--- src/rtl/regfile_read_arbiter_if.sv ---
// Handshake bundle between the read clients, the shared register-file read
// port and the arbiter. The arbiter takes the slave side.
interface regfile_read_arbiter_if #(
  parameter int NUM_REQ    = 4,
  parameter int DATA_WIDTH = 32,
  parameter int ADDR_WIDTH = 5
);
  logic [NUM_REQ-1:0]            req_valid;
  logic [NUM_REQ*ADDR_WIDTH-1:0] req_addr;
  logic [NUM_REQ-1:0]            req_ready;
  logic [ADDR_WIDTH-1:0]         rd_sel;
  logic [DATA_WIDTH-1:0]         rd_data;
  logic [NUM_REQ-1:0]            resp_valid;
  logic [DATA_WIDTH-1:0]         resp_data;
  logic [NUM_REQ-1:0]            resp_ready;
  logic                          busy;

  modport slave (
    input  req_valid, req_addr, rd_data, resp_ready,
    output req_ready, rd_sel, resp_valid, resp_data, busy
  );

  modport master (
    output req_valid, req_addr, rd_data, resp_ready,
    input  req_ready, rd_sel, resp_valid, resp_data, busy
  );
endinterface

--- src/rtl/regfile_read_arbiter.sv ---
// Round-robin arbiter for the single register-file read port: one read in
// flight, registered mux select, registered response data.

module regfile_read_arbiter_lane #(
  parameter int PTR_W = 2,
  parameter int IDX   = 0
) (
  input  logic [PTR_W-1:0] ptr,
  input  logic             req_valid,
  input  logic             in_resp,
  input  logic [PTR_W-1:0] owner,
  output logic             upper_req,
  output logic             resp_valid
);
  localparam logic [PTR_W-1:0] IDX_L = PTR_W'(IDX);

  // Lanes at or above the pointer win before lanes that wrapped around.
  assign upper_req  = req_valid && (IDX_L >= ptr);
  assign resp_valid = in_resp && (owner == IDX_L);
endmodule

module regfile_read_arbiter #(
  parameter int NUM_REQ    = 4,
  parameter int DATA_WIDTH = 32,
  parameter int ADDR_WIDTH = 5
) (
  input  logic                    clock,
  input  logic                    reset,
  regfile_read_arbiter_if.slave   bus
);
  localparam int PTR_W = (NUM_REQ > 1) ? $clog2(NUM_REQ) : 1;
  localparam logic [PTR_W-1:0] LAST = PTR_W'(NUM_REQ - 1);

  localparam logic [1:0] IDLE  = 2'd0;
  localparam logic [1:0] ISSUE = 2'd1;
  localparam logic [1:0] RESP  = 2'd2;

  logic [1:0]            state_q, state_d;
  logic [PTR_W-1:0]      ptr_q, ptr_d;
  logic [PTR_W-1:0]      owner_q, owner_d;
  logic [ADDR_WIDTH-1:0] rd_sel_q, rd_sel_d;
  logic [DATA_WIDTH-1:0] resp_data_q, resp_data_d;

  logic [NUM_REQ-1:0]    upper_req;
  logic [NUM_REQ-1:0]    lane_resp;
  logic [NUM_REQ-1:0]    req_ready_c;
  logic                  upper_hit, any_hit, gnt_vld, accept, owner_ready;
  logic [PTR_W-1:0]      upper_idx, any_idx, gnt_idx;
  logic [ADDR_WIDTH-1:0] gnt_addr;

  for (genvar i = 0; i < NUM_REQ; i++) begin : g_lane
    regfile_read_arbiter_lane #(
      .PTR_W (PTR_W),
      .IDX   (i)
    ) u_lane (
      .ptr        (ptr_q),
      .req_valid  (bus.req_valid[i]),
      .in_resp    (state_q == RESP),
      .owner      (owner_q),
      .upper_req  (upper_req[i]),
      .resp_valid (lane_resp[i])
    );
  end

  // Lowest set index wins in each half; the upper half has priority.
  always_comb begin
    upper_hit = 1'b0;
    any_hit   = 1'b0;
    upper_idx = '0;
    any_idx   = '0;
    for (int i = NUM_REQ - 1; i >= 0; i--) begin
      if (upper_req[i]) begin
        upper_hit = 1'b1;
        upper_idx = PTR_W'(i);
      end
      if (bus.req_valid[i]) begin
        any_hit = 1'b1;
        any_idx = PTR_W'(i);
      end
    end
    gnt_idx = upper_hit ? upper_idx : any_idx;
    gnt_vld = any_hit && (state_q == IDLE) && !reset;
  end

  always_comb begin
    req_ready_c = '0;
    gnt_addr    = '0;
    owner_ready = 1'b0;
    for (int i = 0; i < NUM_REQ; i++) begin
      req_ready_c[i] = gnt_vld && (gnt_idx == PTR_W'(i));
      if (gnt_idx == PTR_W'(i))
        gnt_addr = bus.req_addr[i*ADDR_WIDTH +: ADDR_WIDTH];
      if (owner_q == PTR_W'(i))
        owner_ready = bus.resp_ready[i];
    end
  end

  assign accept = |(req_ready_c & bus.req_valid);

  always_comb begin
    state_d     = state_q;
    ptr_d       = ptr_q;
    owner_d     = owner_q;
    rd_sel_d    = rd_sel_q;
    resp_data_d = resp_data_q;
    case (state_q)
      IDLE: begin
        if (accept) begin
          rd_sel_d = gnt_addr;
          owner_d  = gnt_idx;
          ptr_d    = (gnt_idx == LAST) ? '0 : gnt_idx + PTR_W'(1);
          state_d  = ISSUE;
        end
      end
      // rd_sel has been stable for a full cycle, so the mux output is settled.
      ISSUE: begin
        resp_data_d = bus.rd_data;
        state_d     = RESP;
      end
      RESP: begin
        if (owner_ready) state_d = IDLE;
      end
      default: state_d = IDLE;
    endcase
  end

  always_ff @(posedge clock) begin
    if (reset) begin
      state_q     <= IDLE;
      ptr_q       <= '0;
      owner_q     <= '0;
      rd_sel_q    <= '0;
      resp_data_q <= '0;
    end else begin
      state_q     <= state_d;
      ptr_q       <= ptr_d;
      owner_q     <= owner_d;
      rd_sel_q    <= rd_sel_d;
      resp_data_q <= resp_data_d;
    end
  end

  assign bus.req_ready  = req_ready_c;
  assign bus.resp_valid = reset ? '0 : lane_resp;
  assign bus.rd_sel     = rd_sel_q;
  assign bus.resp_data  = resp_data_q;
  assign bus.busy       = (state_q != IDLE);
endmodule

--- src/flat_wrapper.sv ---
// flat-port wrapper written by rule: the top's interface ports become plain ports
module regfile_read_arbiter_flat 
#(
  parameter int NUM_REQ    = 4,
  parameter int DATA_WIDTH = 32,
  parameter int ADDR_WIDTH = 5
)
  (clock, reset, bus_req_valid, bus_req_addr, bus_rd_data, bus_resp_ready, bus_req_ready, bus_rd_sel, bus_resp_valid, bus_resp_data, bus_busy);
  regfile_read_arbiter_if #(.NUM_REQ(NUM_REQ), .DATA_WIDTH(DATA_WIDTH), .ADDR_WIDTH(ADDR_WIDTH)) bus_i ();
  input  logic clock;
  input  logic reset;
  input wire logic [$bits(bus_i.req_valid)-1:0] bus_req_valid;
  input wire logic [$bits(bus_i.req_addr)-1:0] bus_req_addr;
  input wire logic [$bits(bus_i.rd_data)-1:0] bus_rd_data;
  input wire logic [$bits(bus_i.resp_ready)-1:0] bus_resp_ready;
  output wire logic [$bits(bus_i.req_ready)-1:0] bus_req_ready;
  output wire logic [$bits(bus_i.rd_sel)-1:0] bus_rd_sel;
  output wire logic [$bits(bus_i.resp_valid)-1:0] bus_resp_valid;
  output wire logic [$bits(bus_i.resp_data)-1:0] bus_resp_data;
  output wire logic [$bits(bus_i.busy)-1:0] bus_busy;
  assign bus_i.req_valid = bus_req_valid;
  assign bus_i.req_addr = bus_req_addr;
  assign bus_i.rd_data = bus_rd_data;
  assign bus_i.resp_ready = bus_resp_ready;
  assign bus_req_ready = bus_i.req_ready;
  assign bus_rd_sel = bus_i.rd_sel;
  assign bus_resp_valid = bus_i.resp_valid;
  assign bus_resp_data = bus_i.resp_data;
  assign bus_busy = bus_i.busy;
  regfile_read_arbiter #(.NUM_REQ(NUM_REQ), .DATA_WIDTH(DATA_WIDTH), .ADDR_WIDTH(ADDR_WIDTH)) u_core (.clock(clock), .reset(reset), .bus(bus_i));
endmodule
--- config.mk ---
export PLATFORM = ihp-sg13g2
export DESIGN_NAME = regfile_read_arbiter_flat
export DESIGN_NICKNAME = d
export VERILOG_FILES = /design/src/rtl/regfile_read_arbiter_if.sv /design/src/rtl/regfile_read_arbiter.sv /design/src/flat_wrapper.sv
export SDC_FILE = /design/constraint.sdc
export NUM_CORES = 1
export LEC_CHECK = 0
export BUFFER_PORTS_ARGS = -buffer_cell sg13g2_buf_2
export CAP_MARGIN = 20
export CORE_ASPECT_RATIO = 1.2
export CORE_UTILIZATION = 48
export DETAILED_ROUTE_END_ITERATION = 8
export PLACE_DENSITY = 0.81
export SYNTH_ARGS = -nofsm -noshare
export SYNTH_HDL_FRONTEND = slang
export SYNTH_SLANG_ARGS = --single-unit
--- constraint.sdc ---
create_clock -name clock -period 1.15 [get_ports clock]
set_input_delay 0.115 -clock clock [delete_from_list [all_inputs] [get_ports clock]]
set_output_delay 0.115 -clock clock [all_outputs]
set_load 0.005 [all_outputs]
==> Word level (Yosys, flattened, before mapping) <==
Cells that the tools add are included.
{ "classes": {"n_addsub": 1, "n_eq_ne": 10, "magnitude_cmp": 3, "n_mux": 28, "reduce_logical": 21, "bitwise_logic": 1} }
{ "op_table": {"columns": ["op", "count"], "rows": [
  ["2-bit 2-to-1 mux", 11],
  ["5-bit 2-to-1 mux", 4],
  ["1-bit logical AND", 13],
  ["1-bit 2-to-1 mux", 11],
  ["2-bit == test, second input constant", 5],
  ["2-bit by 1-bit == test with 1-bit output, second input constant", 3],
  ["2-bit logical NOT", 3],
  ["2-bit case mux with 3 select lines", 1],
  ["4-bit AND", 1],
  ["1-bit by 2-bit greater-or-equal comparator with 1-bit output, first input constant", 2],
  ["4-bit 2-to-1 mux", 1],
  ["2-bit by 1-bit inequality test with 1-bit output, second input constant", 2],
  ["2-bit AND reduction", 2],
  ["4-bit OR reduction", 1],
  ["2-bit by 1-bit adder with 2-bit output, second input constant", 1],
  ["2-bit greater-or-equal comparator, first input constant", 1],
  ["2-bit nonzero test", 1],
  ["1-bit logical NOT", 1]
]} }
{ "word_totals": {"regBits": 43, "in_bits": 62, "out_inout_bits": 46, "wordCells": 69} }

==> Depth between registers and ports, before layout <==
Gate-level depths: netlist of the first run.
{ "logic_depth": {"ltp_word": 12, "depth_mapped": 7, "ltp_nobuf": 6} }

==> By module <==
A second synthesis of the first run with hierarchy kept.
{ "hier_totals": {"hier_cells": 236, "area_unflattened_um2": 4013.4} }
{ "by_module_without_submodules": {"columns": ["mod", "area_per_inst_um2", "seq_area_each_um2", "cells_each", "n_inst"], "rows": [
  ["regfile_read_arbiter", 3877.3, 2106.5, 223, 1],
  ["regfile_read_arbiter_lane at u_core.g_lane[0].u_lane", 47.2, 0.0, 4, 1],
  ["regfile_read_arbiter_lane at u_core.g_lane[1].u_lane", 34.5, 0.0, 3, 1],
  ["regfile_read_arbiter_lane at u_core.g_lane[2].u_lane", 34.5, 0.0, 4, 1],
  ["regfile_read_arbiter_lane at u_core.g_lane[3].u_lane", 20.0, 0.0, 2, 1]
]} }

==> Worst setup path before layout of the first run <==
Ideal clock, no wire load.
{ "synth_path": {"kind": "reg2reg", "start": "reg u_core.ptr_q[0]", "end": "reg u_core.rd_sel_q[0], in the netlist u_core.bus.rd_sel[0]", "setup_ns": 0.122, "path_buffers": 1, "stages_incl_launch_ff": 7, "synth_period_minus_slack_ns": 1.035, "t_arrival_ns": 0.913, "required_ns": 1.028, "setup_slack_ns": 0.115, "cell_sequence": "dfrbpq_1 > nand2b_1 > a21oi_1 > nor2_1 > buf_4 > mux4_1 > mux2_1"} }
{ "synth_between": {"elab_chain_cells": 11, "elab_cells_between_ends": 28, "cone_classes": "order compare: 3; eq/ne: 3; mux: 11; bitwise: 1; reduce/logical: 10"} }
{ "synth_lines": {"columns": ["item", "line", "text"], "rows": [
  ["start: declaration", "regfile_read_arbiter.sv:39", "logic [PTR_W-1:0] ptr_q, ptr_d;"],
  ["start signal: assignment", "regfile_read_arbiter.sv:136", "ptr_q <= ptr_d;"],
  ["2-bit greater-or-equal comparator", "regfile_read_arbiter.sv:18", "assign upper_req = req_valid && (IDX_L >= ptr);"],
  ["1-bit logical AND", "regfile_read_arbiter.sv:18", null],
  ["2-bit 2-to-1 mux or 1-bit 2-to-1 mux (tied branches) (3 in a row)", "regfile_read_arbiter.sv:72", "if (upper_req[i]) begin"],
  ["2-bit 2-to-1 mux (*)", "regfile_read_arbiter.sv:81", "gnt_idx = upper_hit ? upper_idx : any_idx;"],
  ["2-bit by 1-bit == test with 1-bit output, or another cell as far along", "regfile_read_arbiter.sv:90, regfile_read_arbiter.sv:91", null],
  ["1-bit logical AND or 5-bit 2-to-1 mux (tied branches)", "regfile_read_arbiter.sv:90, regfile_read_arbiter.sv:91", null],
  ["4-bit AND or 5-bit 2-to-1 mux (tied branches)", "regfile_read_arbiter.sv:98, regfile_read_arbiter.sv:91", null],
  ["4-bit OR reduction or 5-bit 2-to-1 mux (tied branches)", "regfile_read_arbiter.sv:98, regfile_read_arbiter.sv:91", null],
  ["2-bit AND reduction (no line) or 5-bit 2-to-1 mux (tied branches)", null, null],
  ["end signal: assignment", "regfile_read_arbiter.sv:138", "rd_sel_q <= rd_sel_d;"],
  ["end: declaration", "regfile_read_arbiter.sv:41", "logic [ADDR_WIDTH-1:0] rd_sel_q, rd_sel_d;"]
]} }
Every way passes the cells marked *; elsewhere a longest branch is shown, timed or not.
A chain may end at the register's enable or synchronous reset.

==> Worst setup path in the final report of the first run <==
{ "layout_path": {"start": "reg u_core.state_q[1]", "end": "out bus_req_ready[3]"} }
{ "layout_between": {"elab_chain_cells": 4} }
{ "layout_lines": {"columns": ["item", "line", "text"], "rows": [
  ["start: declaration", "regfile_read_arbiter.sv:38", "logic [1:0] state_q, state_d;"],
  ["start signal: assignment", "regfile_read_arbiter.sv:135", "state_q <= state_d;"],
  ["2-bit logical NOT", "regfile_read_arbiter.sv:82", "gnt_vld = any_hit && (state_q == IDLE) && !reset;"],
  ["1-bit logical AND (2 in a row)", "regfile_read_arbiter.sv:82", null],
  ["1-bit logical AND", "regfile_read_arbiter.sv:90", "req_ready_c[i] = gnt_vld && (gnt_idx == PTR_W'(i));"],
  ["end: declaration", "flat_wrapper.sv:16", "output wire logic [$bits(bus_i.req_ready)-1:0] bus_req_ready;"]
]} }
Every way passes these cells.

==> results.toml, run 1 <==
[timing]
min_period_over_period_pct = 101.7
hold_violations = 0
finalWorstSetupSlack_ns = -0.01975
grt_setup_unrepaired = "true"
finalWorstPathRequiredPeriod_ns = 1.170
finClkSkew_ns = 0.003824
tns_ns = -0.03302
worst_pin_slew_ns = 0.2006
slew_viol_final = 0
max_freq_ghz = 0.8549
drv_fanout = 0
final-setup-viol-count = 3
maxSlewHeadroom_pct = 92.00

[finish]
nets = 476
drive_above_1_share_pct = 33.81
mostFrequentLayoutCell = "buf_2"
most-common-layout-cells = "111 x buf_2, 66 x nand2_1, 43 x tiehi"
antenna-diode-count = 0
n_fill_cell = 379
syn_to_final_growth_pct = 45.37

[pwr]
p_seq_share_pct = 63.5
power_density_nw_per_um2 = 626.7
combPwrFrac_pct = 18.5
clock_power_share_pct = 18.0
total_leakage_power_nw = 161.3
ir_worst_vdd_mv = 5.994
total_power_w = 0.003531
netSwitchingFraction_pct = 19.08
switchingPower_w = 0.0006739
p_int_w = 0.002857

[routing]
wl_metal2_um = 5386
wl_per_cell_um = 22.11
via_per_inst = 5.091
firstDrtPassIters = 4
ant_nets = 0
wirelength_um = 9218
metal3_length_um = 3495
wl_metal4_um = 337
vias = 2123
drt_iter0_drc = 119
drc = 0

[worst_setup_path]
cp-endpoint = "bus_req_ready[3]"
end_kind = "output port"
critical_path.slowest_cell = "or3_1"
worstPathRequired_ns = 1.03
rr_worst_depth = 7
reg2reg_slack_ns = 0.02
critPathKind = "flip-flop to output port"
worstPathCellList = "or2_1 -> or3_1 -> buf_8 -> inv_8 -> and3_1 -> buf_2"
cp-startpoint = "u_core.state_q[1]"
cp-start-kind = "flip-flop"
path_max_fanout = 4
crit_arrival_ns = 1.05
crit_path_max_incr_delay_ns = 0.20
r2r-end = "u_core.bus.rd_sel[0]"
r2r_start = "u_core.ptr_q[0]"

[clock_tree]
tritoncts = "done"
clk_transition_reported_paths_ns = 0.05
cts_made_buffers = 9
cts_buffer_depth = 2
clock_sinks = 43
cts_root_buf = "buf_4"
cts_htree_levels = 3
clock_latency_ns = 0.22

[die]
die-area_sq_um = 15610
io_pins = 108
die_h_um = 133.4
die_w_um = 117.0
rows = 25
initial_core_util_pct = 50.26
tap_cells = 0
core_sq_um = 7711

[grt]
overflow = 0
grt_max_degree = 9
antenna_found_initial = 0
grt_use_total_pct = 8.230
first_global_vias = 2087
grt_pass1_wl_um = 14150

[placement]
dp_hpwl_um = 7502
place_congestion = 0.5327
io_buffers = 107

[synth]
seq_area_frac_synth_pct = 54.36
yosysWarnings = 1
synth_area_sq_um = 3876
syn_inst = 229
yosys_register_bits = 43
avgSynthCellArea_sq_um = 16.92
synth_cell_types = 23

[outcome]
outcome = "finished with violations"
violations = "setup timing"

[min_path]
hp-class = "input port to flip-flop"

[job]
drv_cap = 0
## final cells by class
| cell class | instances | area, sq um | share of cell area [%] |
|---|---|---|---|
| Clock inverter | 5 | 27.22 | 0.4831 |
| Multi-Input combinational cell | 164 | 1642 | 29.15 |
| Clock buffer | 9 | 130.6 | 2.319 |
| Inverter | 7 | 50.80 | 0.9018 |
| Sequential cell | 43 | 2114 | 37.52 |
| Tie cell | 43 | 312.1 | 5.539 |
| Timing Repair Buffer | 146 | 1357 | 24.09 |
## worst max-delay path: cells and delay by family (launching register included)
family                 cells  cell delay [ns]
and+or+nand+nor            3             0.44
buffers and inverters      3             0.21
DFF                        1             0.19
## kinds of logic after synthesis
logic type      count (synthesis)  synth area share [%]
other cells                     1                0.1873
buf+inv                        21                 3.980
simple gates                  111                 22.99
mux                            11                 8.240
flops                          43                 54.36
compound gates                 42                 10.25
## Yosys cell counts
library cell   n  area [sq um]
nand2_2        1         10.89
o21ai_1        2         18.14
nor4_1         2         21.77
mux2_1         5         90.72
mux4_1         6         228.6
or2_1          2         18.14
nor2_1         4         29.03
and2_1         3         27.22
tiehi          1         7.258
nand2_1       69         500.8
dfrbpq_1      43          2107
inv_1          7         38.10
or3_1          1         12.70
a21oi_1       35         317.5
nor2b_1       11         99.79
nand4_1        2         21.77
buf_4          2         29.03
buf_1         12         87.09
nand2b_1       8         72.58
a221oi_1       2         29.03
a22oi_1        3         32.55
and3_1         1         12.70
nor3_1         7         63.50
## power groups by stage
| stage | sequential, W | combinational, W | clock (W) |
|---|---|---|---|
| floorplan | 0.00226 | 0.000312 | 0 |
| CTS | 0.00224 | 0.000636 | 0.000654 |
| detailed placement | 0.00227 | 0.000596 | 0 |
| global placement | 0.00226 | 0.000582 | 0 |
| finish | 0.00224 | 0.000653 | 0.000636 |
| global route | 0.00225 | 0.000718 | 0.000713 |
## worst min path at each step
| stage | start | to | cells past startpoint |
|---|---|---|---|
| 2_1_floorplan | bus_rd_data[0] | u_core.bus.resp_data[0] | 2 |
| 3_3_place_gp | bus_rd_data[13] | u_core.bus.resp_data[13] | 3 |
| 3_5_place_dp | bus_rd_data[17] | u_core.bus.resp_data[17] | 3 |
| 4_1_cts | bus_rd_data[17] | u_core.bus.resp_data[17] | 3 |
| 5_1_grt | bus_rd_data[16] | u_core.bus.resp_data[16] | 3 |
| 6_report | bus_rd_data[17] | u_core.bus.resp_data[17] | 3 |
## registers in the layout, summed over array words and instances, names as in the netlist
name,flops
u_core.bus.rd_sel,5
u_core.owner_q,2
u_core.state_q,2
u_core.ptr_q,2
u_core.bus.resp_data,32
## routing by layer
metal | up-vias | GRT usage, % | part of all wire, %
Metal1 | 1144 | - | -
Metal2 | 928 | 23.68 | 58
Metal3 | 51 | 11.03 | 38
Metal4 | 0 | 0 | 3.7
Metal5 | - | 0 | 0
## metrics by stage
step | hold WS, ns | cell area [sq um] | util (%) | std cells | worst slack (ns)
floorplan | 0.2208 | 4180 | - | 271 | 0.1148
global placement | 0.2849 | 5267 | 68.31 | 385 | 0.06025
detailed placement | 0.2895 | 5267 | 68.31 | 385 | 0.03162
CTS | 0.05128 | 5565 | 72.16 | 412 | -0.03793
global route | 0.04190 | 5634 | 73.06 | 417 | -0.08955
finish | 0.05918 | 5634 | 73.06 | 417 | -0.01975
## timing repair
action	CTS	global route
endpoints found under the setup margin	4	11
hold buffers	0	0
pin swaps	9	8
setup buffers	14	6
gates resized for setup	13	9
No activity file was read; power rests on OpenSTA's default activity.
==> run 2, diff against run 1 <==
--- a/config.mk
+++ b/config.mk
@@ -8,9 +8,9 @@
 export BUFFER_PORTS_ARGS = -buffer_cell sg13g2_buf_2
 export CAP_MARGIN = 20
 export CORE_ASPECT_RATIO = 1.2
-export CORE_UTILIZATION = 48
+export CORE_UTILIZATION = 44
 export DETAILED_ROUTE_END_ITERATION = 8
-export PLACE_DENSITY = 0.81
+export PLACE_DENSITY = 0.78
 export SYNTH_ARGS = -nofsm -noshare
 export SYNTH_HDL_FRONTEND = slang
 export SYNTH_SLANG_ARGS = --single-unit
==> constraint.sdc (replaced) <==
create_clock -name clock -period 1 [get_ports clock]
set_input_delay 0.1 -clock clock [delete_from_list [all_inputs] [get_ports clock]]
set_output_delay 0.1 -clock clock [all_outputs]
set_load 0.005 [all_outputs]
==> run 2 against run 1 <==
The run still ends with setup timing unresolved. Count of clock-buffer cells in the layout rose by 2. Hold slack got worse by 0.018 ns. Critical path depth increased by 1. Final cell count grew 2.9%. Combinational power rose by 24%. Critical path type unchanged. Largest cell class unchanged.
==> results.toml, run 2 (synthesis results as in run 1) <==
[outcome]
outcome = "finished with violations"
violations = "setup timing"

[grt]
antenna_found_initial = 0
first_global_vias = 2174
grt_max_degree = 9
grt_pass1_wl_um = 14360
use_metal3_pct = 10.26
busiest_layer = "Metal2"
overflow = 0
metal2_usage_pct = 22.14
globalRoutemetal4Util_pct = 0
grt_use_total_pct = 7.814

[finish]
syn_to_final_growth_pct = 49.63
nets = 486
antenna-diode-count = 0
stdcell_area_sq_um = 5799
stdcell_count = 429
most-common-layout-cells = "118 x buf_2, 66 x nand2_1, 43 x tiehi"
mostFrequentLayoutCell = "buf_2"
largest_register_ff_count = 32
n_fill_cell = 385
drive_above_1_share_pct = 36.83

[die]
core_sq_um = 8350
rows = 26
die-area_sq_um = 16630
die_h_um = 137.8
io_pins = 108
tap_cells = 0
die_w_um = 120.7
initial_core_util_pct = 46.41

[routing]
vias = 2181
wirelength_um = 9689
firstDrtPassIters = 4
drc = 0
ant_nets = 0
wl_per_cell_um = 22.59
via_per_inst = 5.084
drt_iter0_drc = 176

[worst_setup_path]
cp-endpoint = "bus_req_ready[1]"
reg2reg_slack_ns = -0.18
cp-startpoint = "u_core.ptr_q[1]"
r2r-end = "u_core.bus.rd_sel[1]"
rr_worst_depth = 7
cp-start-kind = "flip-flop"
end_kind = "output port"
critPathKind = "flip-flop to output port"
worstPathRequired_ns = 0.90
path_max_fanout = 4
r2r_start = "u_core.ptr_q[1]"
crit_arrival_ns = 1.09

[pwr]
ir_worst_vdd_mv = 13.71
switchingPower_w = 0.0008040
p_seq_share_pct = 62.2
netSwitchingFraction_pct = 19.35
p_int_w = 0.003350
combPwrFrac_pct = 19.5
power_density_nw_per_um2 = 716.4
total_leakage_power_nw = 200.3
clock_power_share_pct = 18.4

[timing]
slew_viol_final = 0
min_period_over_period_pct = 118.7
final-setup-viol-count = 10
max_freq_ghz = 0.8423
finalWorstSetupSlack_ns = -0.1873
worst_pin_slew_ns = 0.1878
finClkSkew_ns = 0.005285
maxSlewHeadroom_pct = 92.51
drv_fanout = 0
hold_violations = 0
grt_setup_unrepaired = "true"
finalWorstPathRequiredPeriod_ns = 1.187

[job]
drv_cap = 0

[clock_tree]
clk_transition_reported_paths_ns = 0.05
clock_latency_ns = 0.23
cts_root_buf = "buf_4"
cts_htree_levels = 3
tritoncts = "done"
cts_made_buffers = 9
cts_buffer_depth = 2
hold_buffers = 0
clock_sinks = 43

[placement]
place_congestion = 0.5459
dp_hpwl_um = 7759
io_buffers = 107
place_area_sq_um = 5351
placed_cells = 399

[min_path]
hp-class = "input port to flip-flop"
run 2: metrics by stage:
stage	utilization, %	total power, W	setup slack, ns	hold WS, ns	TNS (ns)
3_5_place_dp	64.08	0.003307	-0.06661	0.2731	-0.2231
5_1_grt	69.45	0.004330	-0.2616	0.02118	-2.321
3_3_place_gp	64.08	0.003285	-0.01460	0.2686	-0.05459
4_1_cts	67.73	0.004108	-0.1839	0.02859	-1.468
6_report	69.45	0.004154	-0.1873	0.04069	-1.535
2_1_floorplan	-	0.002971	0.01213	0.2058	0
run 2: worst min path at each step:
| stage | end | slack [ns] | startpoint | cells past startpoint |
|---|---|---|---|---|
| 6_report | u_core.bus.resp_data[12] | 0.04 | bus_rd_data[12] | 3 |
| 3_3_place_gp | u_core.bus.resp_data[13] | 0.27 | bus_rd_data[13] | 3 |
| 5_1_grt | u_core.bus.resp_data[12] | 0.02 | bus_rd_data[12] | 3 |
| 3_5_place_dp | u_core.bus.resp_data[13] | 0.27 | bus_rd_data[13] | 3 |
| 4_1_cts | u_core.bus.resp_data[12] | 0.03 | bus_rd_data[12] | 3 |
| 2_1_floorplan | u_core.bus.resp_data[0] | 0.21 | bus_rd_data[0] | 2 |
run 2: worst max-delay path, cell delays in order (launching register included):
cell and delay (ns):
dfrbpq_2 0.22, buf_2 0.11, nand4_1 0.14, nand2_2 0.09, buf_2 0.10, nand2_2 0.07, nor2_2 0.05, buf_2 0.08
run 2: what timing repair did:
action / in CTS / in global routing
resized for setup: 13 / 25
setup endpoints to repair: 9 / 16
pin swaps: 7 / 11
setup buffers: 11 / 7
run 2: power groups by stage:
stage	Clock (W)	Sequential, W	Combinational [W]
CTS	0.000783	0.00258	0.000747
finish	0.000763	0.00258	0.000809
global placement	0	0.00260	0.000683
floorplan	0	0.00260	0.000366
global route	0.000854	0.00259	0.000883
detailed placement	0	0.00261	0.000699
run 2: area by class of cell:
class / count / area [sq um] / share of cell area [%]
clock buffer: 11 / 145.2 / 2.503
clock inverter: 5 / 27.22 / 0.4693
inverter: 7 / 47.17 / 0.8135
multi-input combinational: 164 / 1677 / 28.91
sequential: 43 / 2116 / 36.48
tie: 43 / 312.1 / 5.382
timing repair buffer: 156 / 1475 / 25.44
run 2: layer usage:
layer | routed length (um) | part of all wire, % | vias up
Metal4 | 225 | 2.3 | 0
Metal1 | - | - | 1163
Metal5 | 0 | 0 | -
Metal2 | 5833 | 60 | 971
Metal3 | 3630 | 37 | 47
==> run 3, diff against run 2 <==
--- a/config.mk
+++ b/config.mk
@@ -11,6 +11,7 @@
 export CORE_UTILIZATION = 44
 export DETAILED_ROUTE_END_ITERATION = 8
 export PLACE_DENSITY = 0.78
+export SETUP_SLACK_MARGIN = 0.15
 export SYNTH_ARGS = -nofsm -noshare
 export SYNTH_HDL_FRONTEND = slang
 export SYNTH_SLANG_ARGS = --single-unit
==> run 3 against run 2 <==
The run still ends with setup timing unresolved. Global-route usage increased by 0.70 points. Sequential power about the same. Final cell count increased by 5.4%. First-iteration DRC count increased by 6.8%. Critical path depth increased by 5. Utilization increased by 12 points. Non-clock buffer count increased by 23. Combinational power increased by 45%. Sequential share of layout area decreased by 5.3 points. Count of clock-buffer cells in the layout unchanged. Worst setup slack got worse by 0.082 ns. Fmax decreased by 6.5%. Critical endpoint is now u_core.ptr_q[1]. Largest cell class unchanged. Highest routed layer unchanged.
==> results.toml, run 3 (synthesis results as in run 1) <==
[outcome]
outcome = "finished with violations"
violations = "setup timing"

[die]
initial_core_util_pct = 46.41
core_sq_um = 8350
die_h_um = 137.8
io_pins = 108
rows = 26
tap_cells = 0
die_w_um = 120.7
die-area_sq_um = 16630

[placement]
dp_hpwl_um = 7825
place_area_sq_um = 5374
pre_cts_slack_ns = -0.08448
place_congestion = 0.5421
io_buffers = 107

[clock_tree]
hold_buffers = 0
cts_buffer_depth = 2
tritoncts = "done"
clock_sinks = 43
cts_made_buffers = 9
cts_htree_levels = 3
clock_latency_ns = 0.22
cts_root_buf = "buf_4"
clk_transition_reported_paths_ns = 0.05

[finish]
layout.area.seq_sq_um = 2112
drive_above_1_share_pct = 57.08
stdcell_area_sq_um = 6770
n_fill_cell = 302
syn_to_final_growth_pct = 74.67
mostFrequentLayoutCell = "buf_2"
most-common-layout-cells = "119 x buf_2, 62 x nand2_2, 43 x tiehi"
largest_register_ff_count = 32
nets = 509
antenna-diode-count = 0
multi_input_area_sq_um = 2074

[grt]
first_global_vias = 2309
grt_pass1_wl_um = 15750
overflow = 0
grt_use_total_pct = 8.510
grt_max_degree = 9
busiest_layer = "Metal2"
antenna_found_initial = 0
metal2_usage_pct = 23.88
globalRoutemetal4Util_pct = 0.3817
use_metal3_pct = 11.05

[pwr]
switchingPower_w = 0.0009611
p_int_w = 0.003581
power_density_nw_per_um2 = 671.0
total_power_w = 0.004543
ir_worst_vdd_mv = 4.001
total_leakage_power_nw = 165.7
combPwrFrac_pct = 25.9
netSwitchingFraction_pct = 21.16
clock_power_share_pct = 17.1
p_seq_share_pct = 57.1

[timing]
finClkSkew_ns = 0.009860
whs_ns = 0.04118
max_freq_ghz = 0.7877
slew_viol_final = 0
worst_pin_slew_ns = 0.2460
finalWorstPathRequiredPeriod_ns = 1.270
drv_fanout = 0
grt_setup_unrepaired = "true"
maxSlewHeadroom_pct = 90.19
min_period_over_period_pct = 127.0
finalWorstSetupSlack_ns = -0.2695
hold_violations = 0
final-setup-viol-count = 17

[routing]
wirelength_um = 11540
vias = 2396
drc = 0
via_per_inst = 5.301
firstDrtPassIters = 4
wl_per_cell_um = 25.54
ant_nets = 0
drt_iter0_drc = 188

[worst_setup_path]
critPathKind = "flip-flop to flip-flop"
cp-start-kind = "flip-flop"
worstPathRequired_ns = 1.11
cp-startpoint = "u_core.ptr_q[0]"
path_max_fanout = 5
r2r_start = "u_core.ptr_q[0]"
crit_arrival_ns = 1.38
end_kind = "flip-flop"

[job]
drv_cap = 0

[min_path]
hp-class = "input port to flip-flop"
hp-start = "bus_rd_data[20]"
[run 3: changes by cell type in the layout (fill, tap and decap cells not counted), sizes merged]
| cell | change |
|---|---|
| buf | +23 |
[run 3: stage by stage]
| stage | setup TNS (ns) | cells | utilization [%] |
|---|---|---|---|
| floorplan | 0 | 271 | - |
| global placement | -0.07864 | 394 | 64.36 |
| detailed placement | -0.4058 | 394 | 64.36 |
| CTS | -1.704 | 435 | 74.42 |
| global route | -4.212 | 452 | 81.07 |
| finish | -2.663 | 452 | 81.07 |
[run 3: final timing paths]
| check | to | slack (ns) | depth (start not counted) |
|---|---|---|---|
| worst max-delay path | u_core.ptr_q[1] | -0.27 | 12 |
| worst min-delay path | u_core.bus.resp_data[20] | 0.04 | 3 |
| worst max register to register | u_core.ptr_q[1] | -0.27 | 12 |
| worst min register to register | u_core.bus.resp_data[14] | 0.29 | 2 |
[run 3: per-layer routing]
layer	routed length (um)	part of all wire [%]
Metal5	0	0
Metal3	4016	35
Metal2	6893	60
Metal4	632	5.5
[run 3: power by group through the flow]
| stage | clock network (W) | registers (W) | logic, W |
|---|---|---|---|
| 2_1_floorplan | 0 | 0.00260 | 0.000367 |
| 5_1_grt | 0.000873 | 0.00260 | 0.00125 |
| 3_3_place_gp | 0 | 0.00260 | 0.000705 |
| 6_report | 0.000776 | 0.00259 | 0.00117 |
| 3_5_place_dp | 0 | 0.00261 | 0.000719 |
| 4_1_cts | 0.000783 | 0.00259 | 0.000925 |
[run 3: critical path, cell delays in order, from the launching register on]
cell and delay [ns]:
dfrbpq_2 0.22, inv_2 0.04, a221oi_1 0.15, buf_2 0.13, buf_1 0.07, buf_1 0.06, buf_1 0.07, buf_2 0.07
buf_2 0.06, buf_2 0.07, nor3_2 0.04, nor3_2 0.13, nor3_2 0.05
[run 3: final cells by class]
cell class | count | area share, %
Timing Repair Buffer | 179 | 30.34
Tie cell | 43 | 4.610
Clock inverter | 5 | 0.4020
Multi-Input combinational cell | 164 | 30.64
Clock buffer | 11 | 2.144
Inverter | 7 | 0.6701
Sequential cell | 43 | 31.20
[run 3: repair_timing]
item,in CTS,in global routing
setup buffers,25,17
gates resized for setup,90,65
pin swaps,16,40
endpoints found under the setup margin,46,50
